This run uses the IHP SG13G2 PDK with a modified .lib file. The gates' delay, capacitance and power values were changed, so the results differ from those of the original IHP SG13G2. The other PDK files (.lef, .gds, wire RC) are unchanged.

## config.mk

```make
export PLATFORM = ihp-sg13g2
export DESIGN_NAME = easy_fifo_axis_packer
export DESIGN_NICKNAME = d
export VERILOG_FILES = /design/src/rtl/easy_fifo_axis_pkg.sv /design/src/rtl/easy_fifo_axis_packer.sv
export SDC_FILE = /design/constraint.sdc
export NUM_CORES = 1
export LEC_CHECK = 0
export CAP_MARGIN = 20
export CORE_UTILIZATION = 35
export CTS_CLUSTER_SIZE = 5
export DETAILED_ROUTE_END_ITERATION = 6
export DONT_BUFFER_PORTS = 1
export LIB_FILES = /design/modified/sg13g2_stdcell_typ_1p20V_25C.lib
export SKIP_LAST_GASP = 1
export SYNTH_ARGS = -nofsm -noshare
export SYNTH_HDL_FRONTEND = slang
export SYNTH_SLANG_ARGS = --single-unit
```

## constraint.sdc

```tcl
create_clock -name wr_clk_int -period 2.3 [get_ports wr_clk_int]
set_input_delay 0.23 -clock wr_clk_int [delete_from_list [all_inputs] [get_ports wr_clk_int]]
set_output_delay 0.23 -clock wr_clk_int [all_outputs]
set_load 0.01 [all_outputs]
```

## src/rtl/easy_fifo_axis_pkg.sv

```systemverilog
// Shared helpers for the AXIS packer: lane keep masks and lane-counter sizing.
package easy_fifo_axis_pkg;

    // Low n bits set, clamped to the lane count so a full word never overflows.
    function automatic int unsigned keep_mask(input int unsigned n, input int unsigned ratio);
        int unsigned m;
        m = (n >= ratio) ? ratio : n;
        if (m >= 32) begin
            return '1;
        end
        return (32'd1 << m) - 32'd1;
    endfunction

    function automatic int lane_w(input int ratio);
        return (ratio > 1) ? $clog2(ratio) : 1;
    endfunction

endpackage

```

## src/rtl/easy_fifo_axis_packer.sv

```systemverilog
// AXIS upsizer: RATIO narrow beats -> one wide word, closed early by tlast or flush; 1-cycle latency.
// Input ready is the output slot being free, so a stalled output word holds the input off.
module easy_fifo_axis_packer
    import easy_fifo_axis_pkg::*;
#(
    parameter int IN_DWIDTH = 8,
    parameter int RATIO     = 4,
    localparam int OUT_DWIDTH = IN_DWIDTH * RATIO
) (
    input  logic                      wr_clk_int,
    input  logic                      rst,
    input  logic [IN_DWIDTH-1:0]      s_axis_tdata,
    input  logic                      s_axis_tvalid,
    input  logic                      s_axis_tlast,
    output logic                      s_axis_tready,
    input  logic                      flush,
    output logic [OUT_DWIDTH-1:0]     m_axis_tdata,
    output logic [RATIO-1:0]          m_axis_tkeep,
    output logic                      m_axis_tlast,
    output logic                      m_axis_tvalid,
    input  logic                      m_axis_tready,
    output logic [$clog2(RATIO)-1:0]  lane_cnt
);

    localparam int LANE_W = lane_w(RATIO);

    logic [LANE_W-1:0]     lane_cnt_q, lane_cnt_d;
    logic [OUT_DWIDTH-1:0] acc_q, acc_d;
    logic [RATIO-1:0]      acc_keep_q, acc_keep_d;
    logic [OUT_DWIDTH-1:0] out_dat_q, out_dat_d;
    logic [RATIO-1:0]      out_keep_q, out_keep_d;
    logic                  out_last_q, out_last_d;
    logic                  out_vld_q, out_vld_d;

    logic                  slot_free;
    logic                  acc_hs;
    logic                  close;
    logic                  flush_fire;
    logic [OUT_DWIDTH-1:0] merged;
    logic [RATIO-1:0]      merged_keep;
    logic [31:0]           close_keep;

    assign slot_free  = ~out_vld_q | m_axis_tready;
    assign acc_hs     = s_axis_tvalid & slot_free;
    assign close      = acc_hs & ((lane_cnt_q == LANE_W'(RATIO - 1)) | s_axis_tlast);
    assign flush_fire = flush & ~acc_hs & (lane_cnt_q != '0) & slot_free;
    assign close_keep = keep_mask(32'(lane_cnt_q) + 32'd1, RATIO);

    // Lanes above lane_cnt are always zero in the accumulator, so merging only writes one lane.
    always_comb begin
        merged      = acc_q;
        merged_keep = acc_keep_q;
        for (int i = 0; i < RATIO; i++) begin
            if (lane_cnt_q == LANE_W'(i)) begin
                merged[i*IN_DWIDTH +: IN_DWIDTH] = s_axis_tdata;
                merged_keep[i]                   = 1'b1;
            end
        end
    end

    always_comb begin
        lane_cnt_d = lane_cnt_q;
        acc_d      = acc_q;
        acc_keep_d = acc_keep_q;
        if (close || flush_fire) begin
            lane_cnt_d = '0;
            acc_d      = '0;
            acc_keep_d = '0;
        end else if (acc_hs) begin
            lane_cnt_d = lane_cnt_q + LANE_W'(1);
            acc_d      = merged;
            acc_keep_d = merged_keep;
        end
    end

    always_comb begin
        out_dat_d  = out_dat_q;
        out_keep_d = out_keep_q;
        out_last_d = out_last_q;
        out_vld_d  = out_vld_q;
        if (out_vld_q && m_axis_tready) begin
            out_vld_d = 1'b0;
        end
        if (close) begin
            out_dat_d  = merged;
            out_keep_d = close_keep[RATIO-1:0];
            out_last_d = s_axis_tlast;
            out_vld_d  = 1'b1;
        end else if (flush_fire) begin
            out_dat_d  = acc_q;
            out_keep_d = acc_keep_q;
            out_last_d = 1'b0;
            out_vld_d  = 1'b1;
        end
    end

    always_ff @(posedge wr_clk_int) begin
        if (rst) begin
            lane_cnt_q <= '0;
            acc_q      <= '0;
            acc_keep_q <= '0;
        end else begin
            lane_cnt_q <= lane_cnt_d;
            acc_q      <= acc_d;
            acc_keep_q <= acc_keep_d;
        end
    end

    always_ff @(posedge wr_clk_int) begin
        if (rst) begin
            out_dat_q  <= '0;
            out_keep_q <= '0;
            out_last_q <= 1'b0;
            out_vld_q  <= 1'b0;
        end else begin
            out_dat_q  <= out_dat_d;
            out_keep_q <= out_keep_d;
            out_last_q <= out_last_d;
            out_vld_q  <= out_vld_d;
        end
    end

    assign s_axis_tready = slot_free;
    assign m_axis_tdata  = out_dat_q;
    assign m_axis_tkeep  = out_keep_q;
    assign m_axis_tlast  = out_last_q;
    assign m_axis_tvalid = out_vld_q;
    assign lane_cnt      = lane_cnt_q;

endmodule

```

## ihp-sg13g2_excerpts/config.mk

```make
# Excerpt of ihp-sg13g2/config.mk
# The design's config.mk overrides what is set with ?=.
export DONT_USE_CELLS += \
sg13g2_lgcp_1 \
sg13g2_sighold \
sg13g2_slgcp_1 \
sg13g2_dfrbp_2
export IO_PLACER_V ?= Metal2
export IO_PLACER_H ?= Metal3
export CORE_MARGIN ?= 17.5
export PLACE_DENSITY ?= 0.65
export MIN_ROUTING_LAYER    ?= Metal2
export MAX_ROUTING_LAYER    ?= Metal5
```

## ihp-sg13g2_excerpts/tech.lef

```lef
# Excerpt of ihp-sg13g2/lef/sg13g2_tech.lef
LAYER Metal2
  TYPE ROUTING ;
  DIRECTION VERTICAL ;
  PITCH 0.48 ;
  WIDTH 0.20 ;
END Metal2
LAYER Metal3
  TYPE ROUTING ;
  DIRECTION HORIZONTAL ;
  PITCH 0.42 ;
  WIDTH 0.20 ;
END Metal3
LAYER Metal4
  TYPE ROUTING ;
  DIRECTION VERTICAL ;
  PITCH 0.48 ;
  WIDTH 0.20 ;
END Metal4
LAYER Metal5
  TYPE ROUTING ;
  DIRECTION HORIZONTAL ;
  PITCH 0.42 ;
  WIDTH 0.20 ;
END Metal5
# Excerpt of ihp-sg13g2/lef/sg13g2_stdcell.lef
SITE CoreSite
  CLASS CORE ;
  SIZE 0.48 BY 3.78 ;
END CoreSite
```

## ihp-sg13g2_excerpts/setRC.tcl

```tcl
# Excerpt of ihp-sg13g2/setRC.tcl
# kohm/um and pF/um, for estimates until the routed wires are extracted.
set_layer_rc -layer Metal2 -resistance 2.53519E-03 -capacitance 1.69121E-04
set_layer_rc -layer Metal3 -resistance 1.54329E-03 -capacitance 1.82832E-04
set_layer_rc -layer Metal4 -resistance 6.31424E-04 -capacitance 1.66454E-04
set_layer_rc -layer Metal5 -resistance 6.84051E-04 -capacitance 8.57431E-05
set_wire_rc -signal -resistance 2.07259E-03 -capacitance 1.73072E-04
set_wire_rc -clock -resistance 2.48603E-03 -capacitance 1.44812E-04
```

## ihp-sg13g2_excerpts/modified/cells.lib

```liberty
/* Modified .lib (not the original IHP SG13G2 values) */
/* Excerpt of the modified library that the flow read. It holds, for a selection of cell families,
   the type with the most total area after synthesis (run 1). It also covers part of the worst setup
   path after synthesis (run 1). Some of that path's arcs have their delay table, with only the
   index points near the path's slews and loads. Where several tables fit an arc's edges, the
   slowest sets its delay; tables that set no delay on this path are left out. Further tables are
   examples, with their first few index points only. Everything else is left out. */
/* /design/modified/sg13g2_stdcell_typ_1p20V_25C.lib (modified) */
library (sg13g2_stdcell_typ_1p20V_25C) {
  delay_model : table_lookup;
  capacitive_load_unit (1,pf);
  leakage_power_unit : "1pW";
  time_unit : "1ns";
  voltage_unit : "1V";
  nom_voltage : 1.2;
  power_lut_template (POWER_7x7ds1) {
    variable_1 : input_transition_time;
    variable_2 : total_output_net_capacitance;
  }
  lu_table_template (TIMING_DELAY_7x7ds1) {
    variable_1 : input_net_transition;
    variable_2 : total_output_net_capacitance;
  }
  power_lut_template (passive_POWER_7x1ds1) {
    variable_1 : input_transition_time;
  }
  cell (sg13g2_a221oi_1) {
    area : 14.5152;
    cell_leakage_power : 181.534;
    pin (Y) {
      direction : "output";
      function : "!((A1*A2)+(B1*B2)+C1)";
      max_capacitance : 0.3;
      timing () {
        related_pin : "A2";
        timing_sense : negative_unate;
        timing_type : combinational;
        when : "(A1 * B1 * !B2 * !C1)";
        cell_rise (TIMING_DELAY_7x7ds1) {
          index_1 ("0.0186, 0.0966");
          index_2 ("0.001, 0.0234");
          values ( \
            "0.177932, 0.477418", \
            "0.223332, 0.524704" \
          );
        }
      }
      internal_power () {
        related_pin : "C1";
        rise_power (POWER_7x7ds1) {
          index_1 ("0.0186, 0.0966");
          index_2 ("0.001, 0.0234, 0.039");
          values ( \
            "0.0024282, 0.0026318, 0.00263247", \
            "0.00233485, 0.00247608, 0.00249862" \
          );
        }
      }
    }
    pin (A1) {
      direction : "input";
      capacitance : 0.00237324;
    }
    pin (A2) {
      direction : "input";
      capacitance : 0.00240198;
    }
    pin (B1) {
      direction : "input";
      capacitance : 0.00233962;
    }
    pin (B2) {
      direction : "input";
      capacitance : 0.00241647;
    }
    pin (C1) {
      direction : "input";
      capacitance : 0.00228472;
    }
  }
  cell (sg13g2_and2_1) {
    area : 9.072;
    cell_leakage_power : 133.482;
    pin (X) {
      direction : "output";
      function : "(A*B)";
      max_capacitance : 0.3;
      timing () {
        related_pin : "A";
        timing_sense : positive_unate;
        timing_type : combinational;
        cell_rise (TIMING_DELAY_7x7ds1) {
          index_1 ("0.0186, 0.0966, 0.174");
          index_2 ("0.001, 0.0234");
          values ( \
            "0.0914905, 0.186413", \
            "0.135912, 0.232178", \
            "0.165063, 0.262469" \
          );
        }
      }
    }
    pin (A) {
      direction : "input";
      capacitance : 0.00185607;
    }
    pin (B) {
      direction : "input";
      capacitance : 0.00185137;
    }
  }
  cell (sg13g2_buf_1) {
    area : 7.2576;
    cell_leakage_power : 180.92;
    pin (X) {
      direction : "output";
      function : "A";
      max_capacitance : 0.3;
    }
    pin (A) {
      direction : "input";
      capacitance : 0.00203705;
    }
  }
  cell (sg13g2_buf_4) {
    area : 14.5152;
    pin (X) {
      direction : "output";
      function : "A";
      max_capacitance : 1.2;
      timing () {
        related_pin : "A";
        timing_sense : positive_unate;
        timing_type : combinational;
        cell_fall (TIMING_DELAY_7x7ds1) {
          index_1 ("0.174, 0.3294");
          index_2 ("0.001, 0.0936");
          values ( \
            "0.117053, 0.180312", \
            "0.150065, 0.217877" \
          );
        }
      }
    }
    pin (A) {
      direction : "input";
      capacitance : 0.00333193;
    }
  }
  cell (sg13g2_dfrbpq_1) {
    area : 48.9888;
    cell_leakage_power : 556.462;
    pin (Q) {
      direction : "output";
      function : "IQ";
      max_capacitance : 0.3;
      timing () {
        related_pin : "CLK";
        timing_sense : non_unate;
        timing_type : rising_edge;
        cell_rise (TIMING_DELAY_7x7ds1) {
          index_1 ("0.0186, 0.0966");
          index_2 ("0.001, 0.0234");
          values ( \
            "0.234468, 0.332334", \
            "0.290824, 0.389553" \
          );
        }
      }
    }
    pin (CLK) {
      direction : "input";
      capacitance : 0.00213265;
      internal_power () {
        rise_power (passive_POWER_7x1ds1) {
          index_1 ("0.0186, 0.0966, 0.174");
          values ( \
            "0.00905838, 0.00874161, 0.00876326" \
          );
        }
      }
    }
    pin (D) {
      direction : "input";
      capacitance : 0.00109311;
    }
    pin (RESET_B) {
      direction : "input";
      capacitance : 0.00391673;
    }
    ff (IQ,IQN) {
      clear : "RESET_B'";
      clocked_on : "CLK";
      next_state : "D";
    }
  }
  cell (sg13g2_inv_1) {
    area : 5.4432;
    cell_leakage_power : 97.655;
    pin (Y) {
      direction : "output";
      function : "!(A)";
      max_capacitance : 0.3;
      timing () {
        related_pin : "A";
        timing_sense : negative_unate;
        timing_type : combinational;
        cell_rise (TIMING_DELAY_7x7ds1) {
          index_1 ("0.0186, 0.0966, 0.174");
          index_2 ("0.001, 0.0234");
          values ( \
            "0.0250889, 0.103574", \
            "0.0485967, 0.155402", \
            "0.0603403, 0.196457" \
          );
        }
      }
    }
    pin (A) {
      direction : "input";
      capacitance : 0.00295347;
    }
  }
  cell (sg13g2_mux2_1) {
    area : 18.144;
    cell_leakage_power : 310.387;
    pin (X) {
      direction : "output";
      function : "(!S*A0)+(S*A1)";
      max_capacitance : 0.3;
      timing () {
        related_pin : "A0";
        timing_sense : positive_unate;
        timing_type : combinational;
        cell_rise (TIMING_DELAY_7x7ds1) {
          index_1 ("0.0186, 0.0966, 0.174");
          index_2 ("0.001, 0.0234, 0.039");
          values ( \
            "0.0855388, 0.162, 0.210062", \
            "0.12399, 0.200812, 0.248977", \
            "0.150155, 0.227944, 0.276265" \
          );
        }
      }
    }
    pin (A0) {
      direction : "input";
      capacitance : 0.00297519;
    }
    pin (A1) {
      direction : "input";
      capacitance : 0.00308653;
    }
    pin (S) {
      direction : "input";
      capacitance : 0.00540383;
    }
  }
  cell (sg13g2_nand2b_1) {
    area : 9.072;
    cell_leakage_power : 145.338;
    pin (Y) {
      direction : "output";
      function : "!(!A_N*B)";
      max_capacitance : 0.3;
    }
    pin (A_N) {
      direction : "input";
      capacitance : 0.0022646;
    }
    pin (B) {
      direction : "input";
      capacitance : 0.00305562;
    }
  }
  cell (sg13g2_nand4_1) {
    area : 10.8864;
    pin (Y) {
      direction : "output";
      function : "!(A*B*C*D)";
      max_capacitance : 0.3;
      timing () {
        related_pin : "D";
        timing_sense : negative_unate;
        timing_type : combinational;
        cell_fall (TIMING_DELAY_7x7ds1) {
          index_1 ("0.0186, 0.0966, 0.174");
          index_2 ("0.001, 0.0234, 0.039");
          values ( \
            "0.141026, 0.443513, 0.651846", \
            "0.18495, 0.492974, 0.701921", \
            "0.21505, 0.532841, 0.742703" \
          );
        }
      }
    }
    pin (A) {
      direction : "input";
      capacitance : 0.00289974;
    }
    pin (B) {
      direction : "input";
      capacitance : 0.00304044;
    }
    pin (C) {
      direction : "input";
      capacitance : 0.00305936;
    }
    pin (D) {
      direction : "input";
      capacitance : 0.00302933;
    }
  }
  cell (sg13g2_nor3_1) {
    area : 9.072;
    cell_leakage_power : 102.691;
    pin (Y) {
      direction : "output";
      function : "!(A+B+C)";
      max_capacitance : 0.3;
      timing () {
        related_pin : "B";
        timing_sense : negative_unate;
        timing_type : combinational;
        cell_fall (TIMING_DELAY_7x7ds1) {
          index_1 ("0.0966, 0.174, 0.3294");
          index_2 ("0.001, 0.0234, 0.039");
          values ( \
            "0.0660811, 0.146864, 0.189474", \
            "0.0849493, 0.188859, 0.238766", \
            "0.110045, 0.252112, 0.315812" \
          );
        }
      }
      internal_power () {
        related_pin : "C";
        rise_power (POWER_7x7ds1) {
          index_1 ("0.0186, 0.0966");
          index_2 ("0.001, 0.0234");
          values ( \
            "0.00176934, 0.00196396", \
            "0.00168893, 0.00183618" \
          );
        }
      }
    }
    pin (A) {
      direction : "input";
      capacitance : 0.00301098;
    }
    pin (B) {
      direction : "input";
      capacitance : 0.00302226;
    }
    pin (C) {
      direction : "input";
      capacitance : 0.00289876;
    }
  }
  cell (sg13g2_o21ai_1) {
    area : 9.072;
    cell_leakage_power : 197.558;
    pin (Y) {
      direction : "output";
      function : "!((A1+A2)*B1)";
      max_capacitance : 0.3;
      timing () {
        related_pin : "A1";
        timing_sense : negative_unate;
        timing_type : combinational;
        cell_rise (TIMING_DELAY_7x7ds1) {
          index_1 ("0.0186, 0.0966");
          index_2 ("0.001, 0.0234, 0.039");
          values ( \
            "0.0915729, 0.306369, 0.453448", \
            "0.130627, 0.350764, 0.498231" \
          );
        }
      }
    }
    pin (A1) {
      direction : "input";
      capacitance : 0.0030344;
    }
    pin (A2) {
      direction : "input";
      capacitance : 0.00300654;
    }
    pin (B1) {
      direction : "input";
      capacitance : 0.00288867;
    }
  }
  cell (sg13g2_or2_2) {
    area : 10.8864;
    pin (X) {
      direction : "output";
      function : "(A+B)";
      max_capacitance : 0.6;
      timing () {
        related_pin : "A";
        timing_sense : positive_unate;
        timing_type : combinational;
        cell_rise (TIMING_DELAY_7x7ds1) {
          index_1 ("0.0186, 0.0966, 0.174");
          index_2 ("0.001, 0.0468");
          values ( \
            "0.0719036, 0.149242", \
            "0.116772, 0.19494", \
            "0.147422, 0.227905" \
          );
        }
      }
    }
    pin (A) {
      direction : "input";
      capacitance : 0.00250521;
    }
    pin (B) {
      direction : "input";
      capacitance : 0.0023293;
    }
  }
  cell (sg13g2_or3_1) {
    area : 12.7008;
    cell_leakage_power : 110.95;
    pin (X) {
      direction : "output";
      function : "(A+B+C)";
      max_capacitance : 0.3;
    }
    pin (A) {
      direction : "input";
      capacitance : 0.00264611;
    }
    pin (B) {
      direction : "input";
      capacitance : 0.00257818;
    }
    pin (C) {
      direction : "input";
      capacitance : 0.00245114;
    }
  }
  cell (sg13g2_tiehi) {
    area : 7.2576;
    cell_leakage_power : 62.7114;
    pin (L_HI) {
      direction : "output";
      function : "1";
    }
  }
  cell (sg13g2_xnor2_1) {
    area : 14.5152;
    cell_leakage_power : 282.412;
    pin (Y) {
      direction : "output";
      function : "!(A^B)";
      max_capacitance : 0.3;
      timing () {
        related_pin : "A";
        timing_sense : non_unate;
        timing_type : combinational;
        cell_rise (TIMING_DELAY_7x7ds1) {
          index_1 ("0.0186, 0.0966");
          index_2 ("0.001, 0.0234");
          values ( \
            "0.0647314, 0.221834", \
            "0.097506, 0.260114" \
          );
        }
      }
    }
    pin (A) {
      direction : "input";
      capacitance : 0.00432878;
    }
    pin (B) {
      direction : "input";
      capacitance : 0.003918;
    }
  }
}
```

# results with the modified .lib
# ---- Word-level counts from Yosys, hierarchy flattened
# Index checks and enable logic that the tools add are counted.
dict set report word_totals {
  input_bits 14
  regBits 76
}
dict set report classes {
  addsub 3
  reduce_logical 11
  eq_ne 3
  order_cmp 2
  n_mux 17
  n_shift 1
  n_bitwise 9
}
# operator n
set ops {}
lappend ops {{32-bit two-way mux} 2}
lappend ops {{8-bit two-way mux} 4}
lappend ops {{4-bit two-way mux} 4}
lappend ops {{2-bit AND reduction} 4}
lappend ops {{3-bit by 6-bit >= comparator with 1-bit output (second input constant)} 1}
lappend ops {{1-bit two-way mux} 6}
lappend ops {{1-bit bitwise AND} 5}
lappend ops {{2-bit == test (second input constant)} 2}
lappend ops {{2-bit nonzero test} 2}
lappend ops {{1-bit by 3-bit left shift with 4-bit output (first input constant)} 1}
lappend ops {{4-bit by 1-bit subtractor with 4-bit output (second input constant)} 1}
lappend ops {{2-bit by 1-bit adder with 3-bit output (second input constant)} 1}
lappend ops {{3-bit >= comparator (second input constant)} 1}
lappend ops {{3-bit two-way mux} 1}
lappend ops {{3-bit nonzero test} 1}
lappend ops {{2-bit by 1-bit adder with 2-bit output (second input constant)} 1}
lappend ops {{2-bit by 1-bit == test with 1-bit output (second input constant)} 1}
lappend ops {{2-bit logical NOT} 1}
lappend ops {{1-bit inverter} 2}
lappend ops {{1-bit OR} 2}
lappend ops {{2-bit OR reduction} 1}
lappend ops {{1-bit logical AND} 1}
lappend ops {{1-bit logical OR} 1}

# ---- Depth between registers and ports, before layout
# Gate-level depths: netlist (run 1).
dict set report depth {
  depth_word 9
  mapped_depth 8
  depth_no_buf 5
}

# ---- Worst setup path after synthesis (run 1)
# No wires, ideal clock.
dict set report synth_path {
  kind {register to register}
  start {register lane_cnt_q[1] (netlist: lane_cnt[1])}
  end {register out_dat_q[16] (netlist: m_axis_tdata[16])}
  setup_time_ns 0.194
  arrival_time_ns 1.295
  path_stages_with_launch 9
  slack_ns 0.812
  t_required_ns 2.106
  cell_sequence {dfrbpq_1 > buf_8 > or2_2 > buf_8 > nand4_1 > buf_4 > buf_8 > a221oi_1 > nor3_1}
}
dict set report synth_via {
  elab_chain_len 4
  word_cells_on_any_way 10
}
# item line
set synth_lines {}
lappend synth_lines {{from (decl)} easy_fifo_axis_packer.sv:27} ;# logic [LANE_W-1:0] lane_cnt_q, lane_cnt_d;
lappend synth_lines {{from (signal assigned)} easy_fifo_axis_packer.sv:103} ;# lane_cnt_q <= lane_cnt_d;
lappend synth_lines {{2-bit == test or 2-bit nonzero test (tied branches)} {easy_fifo_axis_packer.sv:45, easy_fifo_axis_packer.sv:46}}
lappend synth_lines {{1-bit OR or 1-bit bitwise AND (tied branches)} {easy_fifo_axis_packer.sv:45, easy_fifo_axis_packer.sv:46}}
lappend synth_lines {{1-bit bitwise AND (on tied branches)} {easy_fifo_axis_packer.sv:45, easy_fifo_axis_packer.sv:46}}
lappend synth_lines {{32-bit two-way mux or 2-bit nonzero test (tied branches)} --}
lappend synth_lines {{to (signal assigned)} easy_fifo_axis_packer.sv:116} ;# out_dat_q <= out_dat_d;
lappend synth_lines {{to (decl)} easy_fifo_axis_packer.sv:30} ;# logic [OUT_DWIDTH-1:0] out_dat_q, out_dat_d;
# Parallel ways exist; a longest one is shown, timed or not.
# A chain may end at the register's enable or synchronous reset.

# ---- Worst setup path in the final report (run 1)
# Ends and elaborated chain as after synthesis.

# ---- Cells and area after synthesis (run 1), for the excerpt's cell types
# cell_type n total_area_um2
set synth_cells_by_type {}
lappend synth_cells_by_type {dfrbpq_1 76 3723.1}
lappend synth_cells_by_type {nor3_1 68 616.9}
lappend synth_cells_by_type {a221oi_1 33 479.0}
lappend synth_cells_by_type {mux2_1 17 308.4}
lappend synth_cells_by_type {and2_1 24 217.7}
lappend synth_cells_by_type {buf_1 23 166.9}
lappend synth_cells_by_type {nand2b_1 11 99.8}
lappend synth_cells_by_type {inv_1 14 76.2}
lappend synth_cells_by_type {nand4_1 5 54.4}
lappend synth_cells_by_type {or3_1 3 38.1}
lappend synth_cells_by_type {o21ai_1 4 36.3}
lappend synth_cells_by_type {buf_4 2 29.0}
lappend synth_cells_by_type {xnor2_1 1 14.5}
lappend synth_cells_by_type {or2_2 1 10.9}
lappend synth_cells_by_type {tiehi 1 7.3}
lappend synth_cells_by_type {{types not in the excerpt (16)} 104 1157.6}
lappend synth_cells_by_type {total 387 7036.2}

# ---- Cell delays on the worst setup path before layout (run 1)
# No wires, ideal clock.
dict set report synth_path_start {
  kind {register to register}
  launch_clock_arrival_ns 0.0000
}
# cell_type arc edges input_slew_ns load_cap_pF arc_delay_ns out_arrival_ns
set synth_arcs {}
lappend synth_arcs {dfrbpq_1 CLK->Q rise->rise 0.0000 0.0178 0.2944 0.2944}
lappend synth_arcs {buf_8 A->X rise->rise 0.1227 0.0308 0.1071 0.4015}
lappend synth_arcs {or2_2 A->X rise->rise 0.0314 0.0078 0.0908 0.4924}
lappend synth_arcs {buf_8 A->X rise->rise 0.0333 0.0289 0.0695 0.5619}
lappend synth_arcs {nand4_1 D->Y rise->fall 0.0268 0.0061 0.2143 0.7762}
lappend synth_arcs {buf_4 A->X fall->fall 0.1850 0.0423 0.1477 0.9239}
lappend synth_arcs {buf_8 A->X fall->fall 0.0486 0.0236 0.0802 1.0042}
lappend synth_arcs {a221oi_1 A2->Y fall->rise 0.0239 0.0030 0.2079 1.2121}
lappend synth_arcs {nor3_1 B->Y rise->fall 0.1625 0.0011 0.0826 1.2947}
dict set report synth_path_end {
  arrival_time_ns 1.2947
  t_required_ns 2.1064
  slack_ns 0.8117
}

# results with the modified .lib
==> results of run 1 <==
layout make-up:
class / count / area, um2
repair buffers: 56 / 408
fillers: 1195 / 11400
inverters: 15 / 87.1
multi-input cells: 252 / 2770
clock buffers: 21 / 786
tie cells: 76 / 552
flip-flops and latches: 76 / 3720
worst reg2reg max path, stage delays in order (launching register included):
cell	delay (ns)
dfrbpq_1	0.40
a21o_1	0.28
nand3_1	0.28
buf_1	0.19
buf_1	0.15
a221oi_1	0.31
nor3_1	0.13
power breakdown:
part | internal, mW | switching (mW)
Clock | 0.726 | 0.387
Sequential | 1.55 | 0.0440
Combinational | 0.0623 | 0.134
kinds of logic (layout without fill, tap and decap cells):
logic type | after synthesis | in the layout | synth area share
AOI/OAI and AO/OA | 61 | 61 | 0.114
muxes | 17 | 17 | 0.0438
buffers and inverters | 58 | 92 | 0.0758
xor gates and xnor gates | 1 | 1 | 0.00206
DFF | 76 | 76 | 0.529
and+or+nand+nor | 173 | 173 | 0.234
other | 1 | 76 | 0.00103
path summary, 6_finish.rpt:
path	to	slack (ns)	from
setup / recovery	m_axis_tdata[16]$_SDFFE_PP0P_	0.37	lane_cnt[1]$_SDFFE_PP0P_
setup reg to reg	m_axis_tdata[16]$_SDFFE_PP0P_	0.37	lane_cnt[1]$_SDFFE_PP0P_
hold reg to reg	acc_keep_q[1]$_SDFFE_PP0P_	0.44	acc_keep_q[1]$_SDFFE_PP0P_
hold / removal	m_axis_tdata[0]$_SDFFE_PP0P_	0.06	rst
metal layers:
metal   global-route usage  vias up  wire length [um]
Metal1                   -     1631                 -
Metal5                   0        -                 0
Metal3               0.102      122              6590
Metal4                   0        0               737
Metal2               0.168     1475              7390
metrics by stage:
stage | setup slack, ns | instance area (um2) | std cells | utilization
2_1_floorplan | 0.812 | 7580 | 462 | -
3_3_place_gp | 0.462 | 7540 | 475 | 0.382
3_5_place_dp | 0.381 | 7540 | 475 | 0.382
4_1_cts | 0.360 | 8330 | 496 | 0.422
5_1_grt | 0.186 | 8330 | 496 | 0.422
6_report | 0.366 | 8330 | 496 | 0.422
registers in the layout, summed over array words and instances, names as in the netlist:
| name | cells |
|---|---|
| acc_q | 32 |
| m_axis_tdata | 32 |
| acc_keep_q | 4 |
| m_axis_tkeep | 4 |
| lane_cnt | 2 |
| m_axis_tlast | 1 |
| m_axis_tvalid | 1 |
layout by cell type (no fill, tap or decap), drive strengths merged:
| master | count |
|---|---|
| a221oi | 33 |
| or2 | 1 |
| nor2b | 2 |
| and4 | 1 |
| buf | 77 |
| tiehi | 76 |
| nor4 | 32 |
| dfrbpq | 76 |
| xnor2 | 1 |
| nor3 | 70 |
| mux2 | 17 |
| nand2 | 12 |
| and2 | 24 |
| o21ai | 4 |
| and3 | 1 |
| or3 | 3 |
| a21oi | 15 |
| a21o | 9 |
| nor2 | 7 |
| nand2b | 11 |
| nand3 | 4 |
| nand4 | 5 |
| inv | 15 |
==> results.md, run 1 <==
- RSZ-0062 raised after global routing: false
- Setup Skew: 0.00824 ns
- Pwr dens: 348 mW/mm2
- Crit Path Class: reg -> reg
- Detailed Routing Iterations Pass 1: 4
- DRT Wirelength: 14.7 mm
- Slowest stage cell, crit path: dfrbpq_1
- Endpoint class of the critical path: register
- YS warnings: 1
- Detailed placement HPWL: 11.5 mm
- Final setup viols: 0
- Largest net degree at the start of global routing: 39
- GRT Overall Usage: 0.0659
- Synth top area share: 0.529
- Leading area contributor after synthesis: dfrbpq_1
- Die width: 177 um
- DRC Markers: 0
- Peak supply drop: 0.00653 V
- Core ar.: 0.0197 mm2
- Num rows: 37
- Leak: 836 nW
- Ant diodes: 0
- Nets@finish: 508
- Root Driver: buf_8
- IO buf count: 0
- Area contributors post-synth: dfrbpq_1, nor3_1, a221oi_1, nor4_1, mux2_1
- Avg Cell Area, Syn: 18.2 um2
- Worst EP required: 2.36 ns
- Worst skew pair latency: 0.26 ns
- Total CTS buffers: 17
- Most used cell along the critical path: buf_1
- Setup TNS: 0 ns
- WP data arrival: 1.99 ns
- Number of stages on the worst setup path: 6
- Post-synthesis cell area: 0.00704 mm2
- Commonest cells in the netlist: dfrbpq_1, nor3_1, a221oi_1, nor4_1, and2_1
- Wire length per cell: 29.7 um
- Worst Max-Slew Pin Slew: 0.442 ns
- Initial drt markers: 220
- Crit path buf inv count: 2
- Initial Util: 0.356
- Outcome: complete, but fails checks
- Delay-heaviest family, CP: compound AO/OA/AOI/OAI gates
- CP peak stage delay: 0.40 ns
- Pwr Total: 2.90 mW
- Initial antenna violation count: 0
- Die H: 177 um
- Layout cell share with drive strength beyond 1: 0.0706
- Io pins: 55
- Gpl congestion: 0.474
- Synth Flop Type: dfrbpq_1
- Hold_ws: 0.0608 ns
- Post-CTS sizing: 0
- Minimum period implied by the final worst setup slack: 1.93 ns
- Post-route clock period utilization: 0.841
- Die area: 0.0313 mm2
- Hold path cells: 1
- Well tap count: 0
- Cells along the critical path: a21o_1, nand3_1, buf_1, buf_1, a221oi_1, nor3_1
- R2r worst-path depth: 6
- Sequential area share after synthesis: 0.529
- # hold bufs at CTS: 0
- Post-synth cell types: 31
- Clock sinks: 76
- TritonCTS clock tree: built
- CTS H-tree depth: 4
- Slew HR: 0.824
- Most common cell in the netlist: dfrbpq_1
- Synth-to-Final Area Change: 18.4%
- Vias in the first global route: 3263
- Slew Viols, Final: 0
- Fmax: 0.517 GHz
- Violated checks: fanout limit
- First-pass GRT wire length: 22.6 mm
- Pins over their fanout limit: 1
- Hold Path Class: in -> reg
- Max-cap viol count: 0
- Clock-pin slew on the worst setup and hold paths: 0.02 ns
- Startpoint Class: register
- Clk buf depth: 2
- Max Fanout on Critical Path: 8
- #FFs+latches synth: 76
- Setup bufs post-CTS: 0
- Antenna-violating nets left: 0
- Vias per cell: 6.51
- Syn Inst Count: 387
- Final Hold Vio Count: 0
- Grt total ovfl: 0
- Vias: 3228
Power figures use the tool's default switching activity.
==> run 2: changes to the inputs <==
Clock period 2.3 ns to 2 ns, I/O delays scaled along.
# results with the modified .lib
==> run 2 against run 1 <==
The flow still finishes with violations (fanout limit). Combinational power up 16%. Clock skew up 0.017 ns. Routed wire length up 0.55%. Critical path type unchanged. Critical endpoint unchanged. Flip-flop and latch count unchanged. Largest power group unchanged. Global-route usage about the same. Design area up 0.74%. Utilization up 0.31 points. Worst setup slack worse by 0.12 ns. Via count down 0.56%. Non-clock buffer count up 6.
==> results.md, run 2 (synthesis gave the netlist of run 1 again) <==
- Initial Util: 0.356
- Clock sinks: 76
- Commonest non-fill, non-tap cells in the layout: dfrbpq_1, tiehi, nor3_1
- Detailed placement HPWL: 11.6 mm
- Nets@finish: 514
- Clk buf depth: 2
- Largest net degree at the start of global routing: 39
- Peak supply drop: 0.00697 V
- Pwr dens: 396 mW/mm2
- Detailed Routing Iterations Pass 1: 4
- First-pass GRT wire length: 22.7 mm
- Slew HR: 0.846
- Vias per cell: 6.39
- Startpoint Class: register
- Ant diodes: 0
- Post-route cell area: 0.00839 mm2
- Die width: 177 um
- CTS H-tree depth: 4
- Synth-to-Final Area Change: 19.2%
- Worst EP required: 2.06 ns
- Final setup viols: 0
- Setup Skew: 0.0251 ns
- Final Hold Vio Count: 0
- Total CTS buffers: 17
- Clock-pin slew on the worst setup and hold paths: 0.02 ns
- TritonCTS clock tree: built
- Post-route clock period utilization: 0.878
- Violated checks: fanout limit
- Worst Max-Slew Pin Slew: 0.385 ns
- Pins over their fanout limit: 1
- Well tap count: 0
- WP data arrival: 1.82 ns
- Initial antenna violation count: 0
- Setup TNS: 0 ns
- Max Fanout on Critical Path: 8
- Fmax: 0.569 GHz
- Minimum period implied by the final worst setup slack: 1.76 ns
- Post-DP Area: 0.00760 mm2
- Register area: 0.00372 mm2
- GRT Overall Usage: 0.0660
- # fillers: 1213
- IO buf count: 0
- Endpoint class of the critical path: register
- Vias in the first global route: 3286
- Post-CTS sizing: 0
- Layout cell share with drive strength beyond 1: 0.0737
- Area occupied by multi-input gates: 0.00277 mm2
- Core ar.: 0.0197 mm2
- Vias: 3210
- Slew Viols, Final: 0
- Initial drt markers: 231
- # hold bufs at CTS: 0
- DRT Wirelength: 14.8 mm
- Die H: 177 um
- Num rows: 37
- Gpl congestion: 0.471
- Die area: 0.0313 mm2
- DRC Markers: 0
- Max-cap viol count: 0
- Pwr Total: 3.32 mW
- Leak: 831 nW
- Root Driver: buf_8
- Grt total ovfl: 0
- Antenna-violating nets left: 0
- RSZ-0062 raised after global routing: false
- Setup bufs post-CTS: 0
- Worst skew pair latency: 0.27 ns
- Crit Path Class: reg -> reg
- Wire length per cell: 29.5 um
- Io pins: 55
- Outcome: complete, but fails checks
- Hold Path Class: in -> reg
-- run 2: cell types whose count changed in the layout (fill, tap and decap cells not counted) --
cell,previous run,this run
buf_1,55,59
buf_2,5,6
buf_8,1,2
-- run 2: per-stage QoR --
stage          utilization  hold slack, ns  setup slack (ns)  cells
2_1_floorplan            -           0.370             0.512    462
3_3_place_gp         0.385           0.326             0.323    481
3_5_place_dp         0.385           0.346             0.279    481
4_1_cts              0.425          0.0567             0.273    502
5_1_grt              0.425         0.00720             0.119    502
6_report             0.425          0.0188             0.244    502
-- run 2: path summary, 6_finish.rpt --
| check | depth (start not counted) | slack, ns | endpoint | from |
|---|---|---|---|---|
| setup / recovery | 6 | 0.24 | m_axis_tdata[16]$_SDFFE_PP0P_ | lane_cnt[0]$_SDFFE_PP0P_ |
| hold / removal | 1 | 0.02 | m_axis_tdata[4]$_SDFFE_PP0P_ | rst |
| setup reg to reg | 6 | 0.24 | m_axis_tdata[16]$_SDFFE_PP0P_ | lane_cnt[0]$_SDFFE_PP0P_ |
| hold reg to reg | 2 | 0.44 | acc_keep_q[1]$_SDFFE_PP0P_ | acc_keep_q[1]$_SDFFE_PP0P_ |
-- run 2: power breakdown --
group	internal [mW]	total, mW	switching, mW
Combinational	0.0734	0.227	0.154
Clock	0.835	1.27	0.430
Sequential	1.78	1.83	0.0513
-- run 2: area by class of cell --
| class | count | share of cell area |
|---|---|---|
| Sequential cell | 76 | 0.444 |
| Clock buffer | 21 | 0.0936 |
| Timing Repair Buffer | 62 | 0.0560 |
| Multi-Input combinational cell | 252 | 0.330 |
| Tie cell | 76 | 0.0657 |
| Inverter | 15 | 0.0104 |
-- run 2: critical path, stage by stage, from the launching register on --
cell and delay (ns):
dfrbpq_1 0.37, a21o_1 0.25, nand3_1 0.22, buf_1 0.16, buf_1 0.13, a221oi_1 0.33, nor3_1 0.11
-- run 2: routing by layer --
layer,vias to the layer above,part of all wire,GRT usage,wire [um]
Metal1,1647,-,-,-
Metal2,1460,0.51,0.167,7620
Metal3,100,0.44,0.101,6450
Metal4,3,0.046,0.00319,684
Metal5,-,0.0026,0,38
==> run 3: changes to the inputs <==
Settings changed: CORE_UTILIZATION 35 to 40, PLACE_DENSITY set to 0.56.
# results with the modified .lib
==> run 3 against run 2 <==
The run ends with hold timing, fanout limit unresolved. Critical path depth up 1. Non-clock buffer count rose by 8. Die area fell by 10%. Via count grew 0.25%. Fmax is 3.2% lower. Register-to-register slack worse by 0.06 ns. Utilization increased by 5.4 points. Sequential power about the same. Clock-buffer cell count unchanged. First-iteration DRC count fell by 25%. Total power is 14% lower. Global-route usage increased by 0.87 points. Critical path type unchanged.
==> results.md, run 3 (synthesis gave the netlist of run 1 again) <==
- Outcome: complete, but fails checks
- Violated checks: hold timing, fanout limit
- Worst r2r src: lane_cnt[0]$_SDFFE_PP0P_
- Post-route setup slack: 0.186 ns
- Final setup viols: 0
- Detailed placement HPWL: 11.4 mm
- Crit Path Class: reg -> reg
- Gpl congestion: 0.486
- Core ar.: 0.0170 mm2
- Vias in the first global route: 3394
- Fmax: 0.551 GHz
- Placed cells: 485
- CTS H-tree depth: 4
- Area occupied by multi-input gates: 0.00277 mm2
- Max Fanout on Critical Path: 8
- HP Start: rst
- Io pins: 55
- Startpoint Class: register
- Peak supply drop: 0.00387 V
- CP peak stage delay: 0.35 ns
- Hold Path End: m_axis_tdata[18]$_SDFFE_PP0P_
- Metal2 WL: 7.56 mm
- Hold path cells: 1
- Clock sinks: 76
- Vias: 3218
- Wire length per cell: 29.4 um
- Final Util: 0.480
- Setup slack, reg-to-reg: 0.19 ns
- Synth-to-Final Area Change: 15.6%
- Worst EP required: 2.10 ns
- Initial Util: 0.415
- Antenna-violating nets left: 0
- Detailed Routing Iterations Pass 1: 4
- Slowest stage cell, crit path: dfrbpq_1
- Hold Path Class: in -> reg
- Setup Skew: 0.00810 ns
- Ant diodes: 0
- Max-cap viol count: 0
- WP data arrival: 1.92 ns
- Total CTS buffers: 17
- Leak: 643 nW
- Most used cell along the critical path: buf_2
- Worst r2r dst: m_axis_tdata[21]$_SDFFE_PP0P_
- Metal4 Wirelength: 333 um
- DRC Markers: 0
- Layout cell share with drive strength beyond 1: 0.0863
- Clock-pin slew on the worst setup and hold paths: 0.03 ns
- Initial antenna violation count: 0
- Setup bufs post-CTS: 0
- Delay-heaviest family, CP: compound AO/OA/AOI/OAI gates
- Crit path buf inv count: 3
- Largest net degree at the start of global routing: 37
- Die area: 0.0281 mm2
- Commonest non-fill, non-tap cells in the layout: dfrbpq_1, tiehi, nor3_1
- GRT Overall Usage: 0.0747
- Grt total ovfl: 0
- TritonCTS clock tree: built
- Initial drt markers: 174
- # fillers: 1017
- Fin cells: 510
- Setup TNS: 0 ns
- Register area: 0.00372 mm2
- Pwr dens: 351 mW/mm2
- IO buf count: 0
- Well tap count: 0
- R2r worst-path depth: 7
- Setup WS pre-CTS: 0.227 ns
- Worst skew pair latency: 0.30 ns
- Cells along the critical path: a21o_1, nand3_1, buf_2, buf_2, buf_1, a221oi_1, nor3_1
- Clk buf depth: 2
- Minimum period implied by the final worst setup slack: 1.81 ns
- Num rows: 34
- Post-route clock period utilization: 0.907
- Endpoint class of the critical path: register
- Slew HR: 0.870
- RSZ-0062 raised after global routing: false
- Vias per cell: 6.31
- Worst Max-Slew Pin Slew: 0.327 ns
- Slew Viols, Final: 0
- Final Hold Vio Count: 18
- Root Driver: buf_4
- Die H: 168 um
- First-pass GRT wire length: 23.3 mm
- Metal3 WL post-DR: 7.12 mm
- Hold_ws: -0.00741 ns
- Die width: 168 um
- DRT Wirelength: 15.0 mm
- Nets@finish: 522
- Pins over their fanout limit: 1
## run 3: layout make-up
| cell class | instances | area share |
|---|---|---|
| flip-flops and latches | 76 | 0.458 |
| multi-input cells | 252 | 0.341 |
| tie cells | 76 | 0.0678 |
| inverters | 15 | 0.0107 |
| repair buffers | 70 | 0.0705 |
| clock buffers | 21 | 0.0526 |
## run 3: power by group
part | total (mW) | internal [mW] | switching [mW]
registers | 1.82 | 1.77 | 0.0490
clock network | 0.792 | 0.433 | 0.358
logic | 0.236 | 0.0780 | 0.158
total | 2.85 | 2.29 | 0.566
## run 3: per-layer routing
metal / GRT usage / share of wire / up-vias
Metal5: 0 / 0 / -
Metal4: 0 / 0.022 / 0
Metal3: 0.123 / 0.47 / 51
Metal2: 0.182 / 0.50 / 1502
Metal1: - / - / 1665
## run 3: how the worst max path moves through the flow
stage,start,end,cells past startpoint
6_report,lane_cnt[0]$_SDFFE_PP0P_,m_axis_tdata[21]$_SDFFE_PP0P_,7
5_1_grt,m_axis_tvalid$_SDFFE_PP0P_,acc_q[16]$_SDFFE_PP0P_,7
4_1_cts,m_axis_tvalid$_SDFFE_PP0P_,m_axis_tdata[21]$_SDFFE_PP0P_,8
3_5_place_dp,m_axis_tvalid$_SDFFE_PP0P_,m_axis_tdata[21]$_SDFFE_PP0P_,8
3_3_place_gp,m_axis_tvalid$_SDFFE_PP0P_,m_axis_tdata[21]$_SDFFE_PP0P_,8
2_1_floorplan,lane_cnt[1]$_SDFFE_PP0P_,m_axis_tdata[16]$_SDFFE_PP0P_,8
## run 3: timing repair
item	4_1_cts	5_1_grt
setup endpoints to repair	0	1
gates resized for setup	0	1
hold buffers	1	3
endpoints found under the hold margin	3	5
## run 3: stage by stage
stage	power (mW)	area, um2	hold WS [ns]
final	2.85	8140	-0.00741
after global routing	2.98	8140	0.00749
after CTS	2.87	8080	0.000554
after detailed placement	2.07	7640	0.307
after global placement	2.07	7630	0.312
after floorplan	2.00	7580	0.370
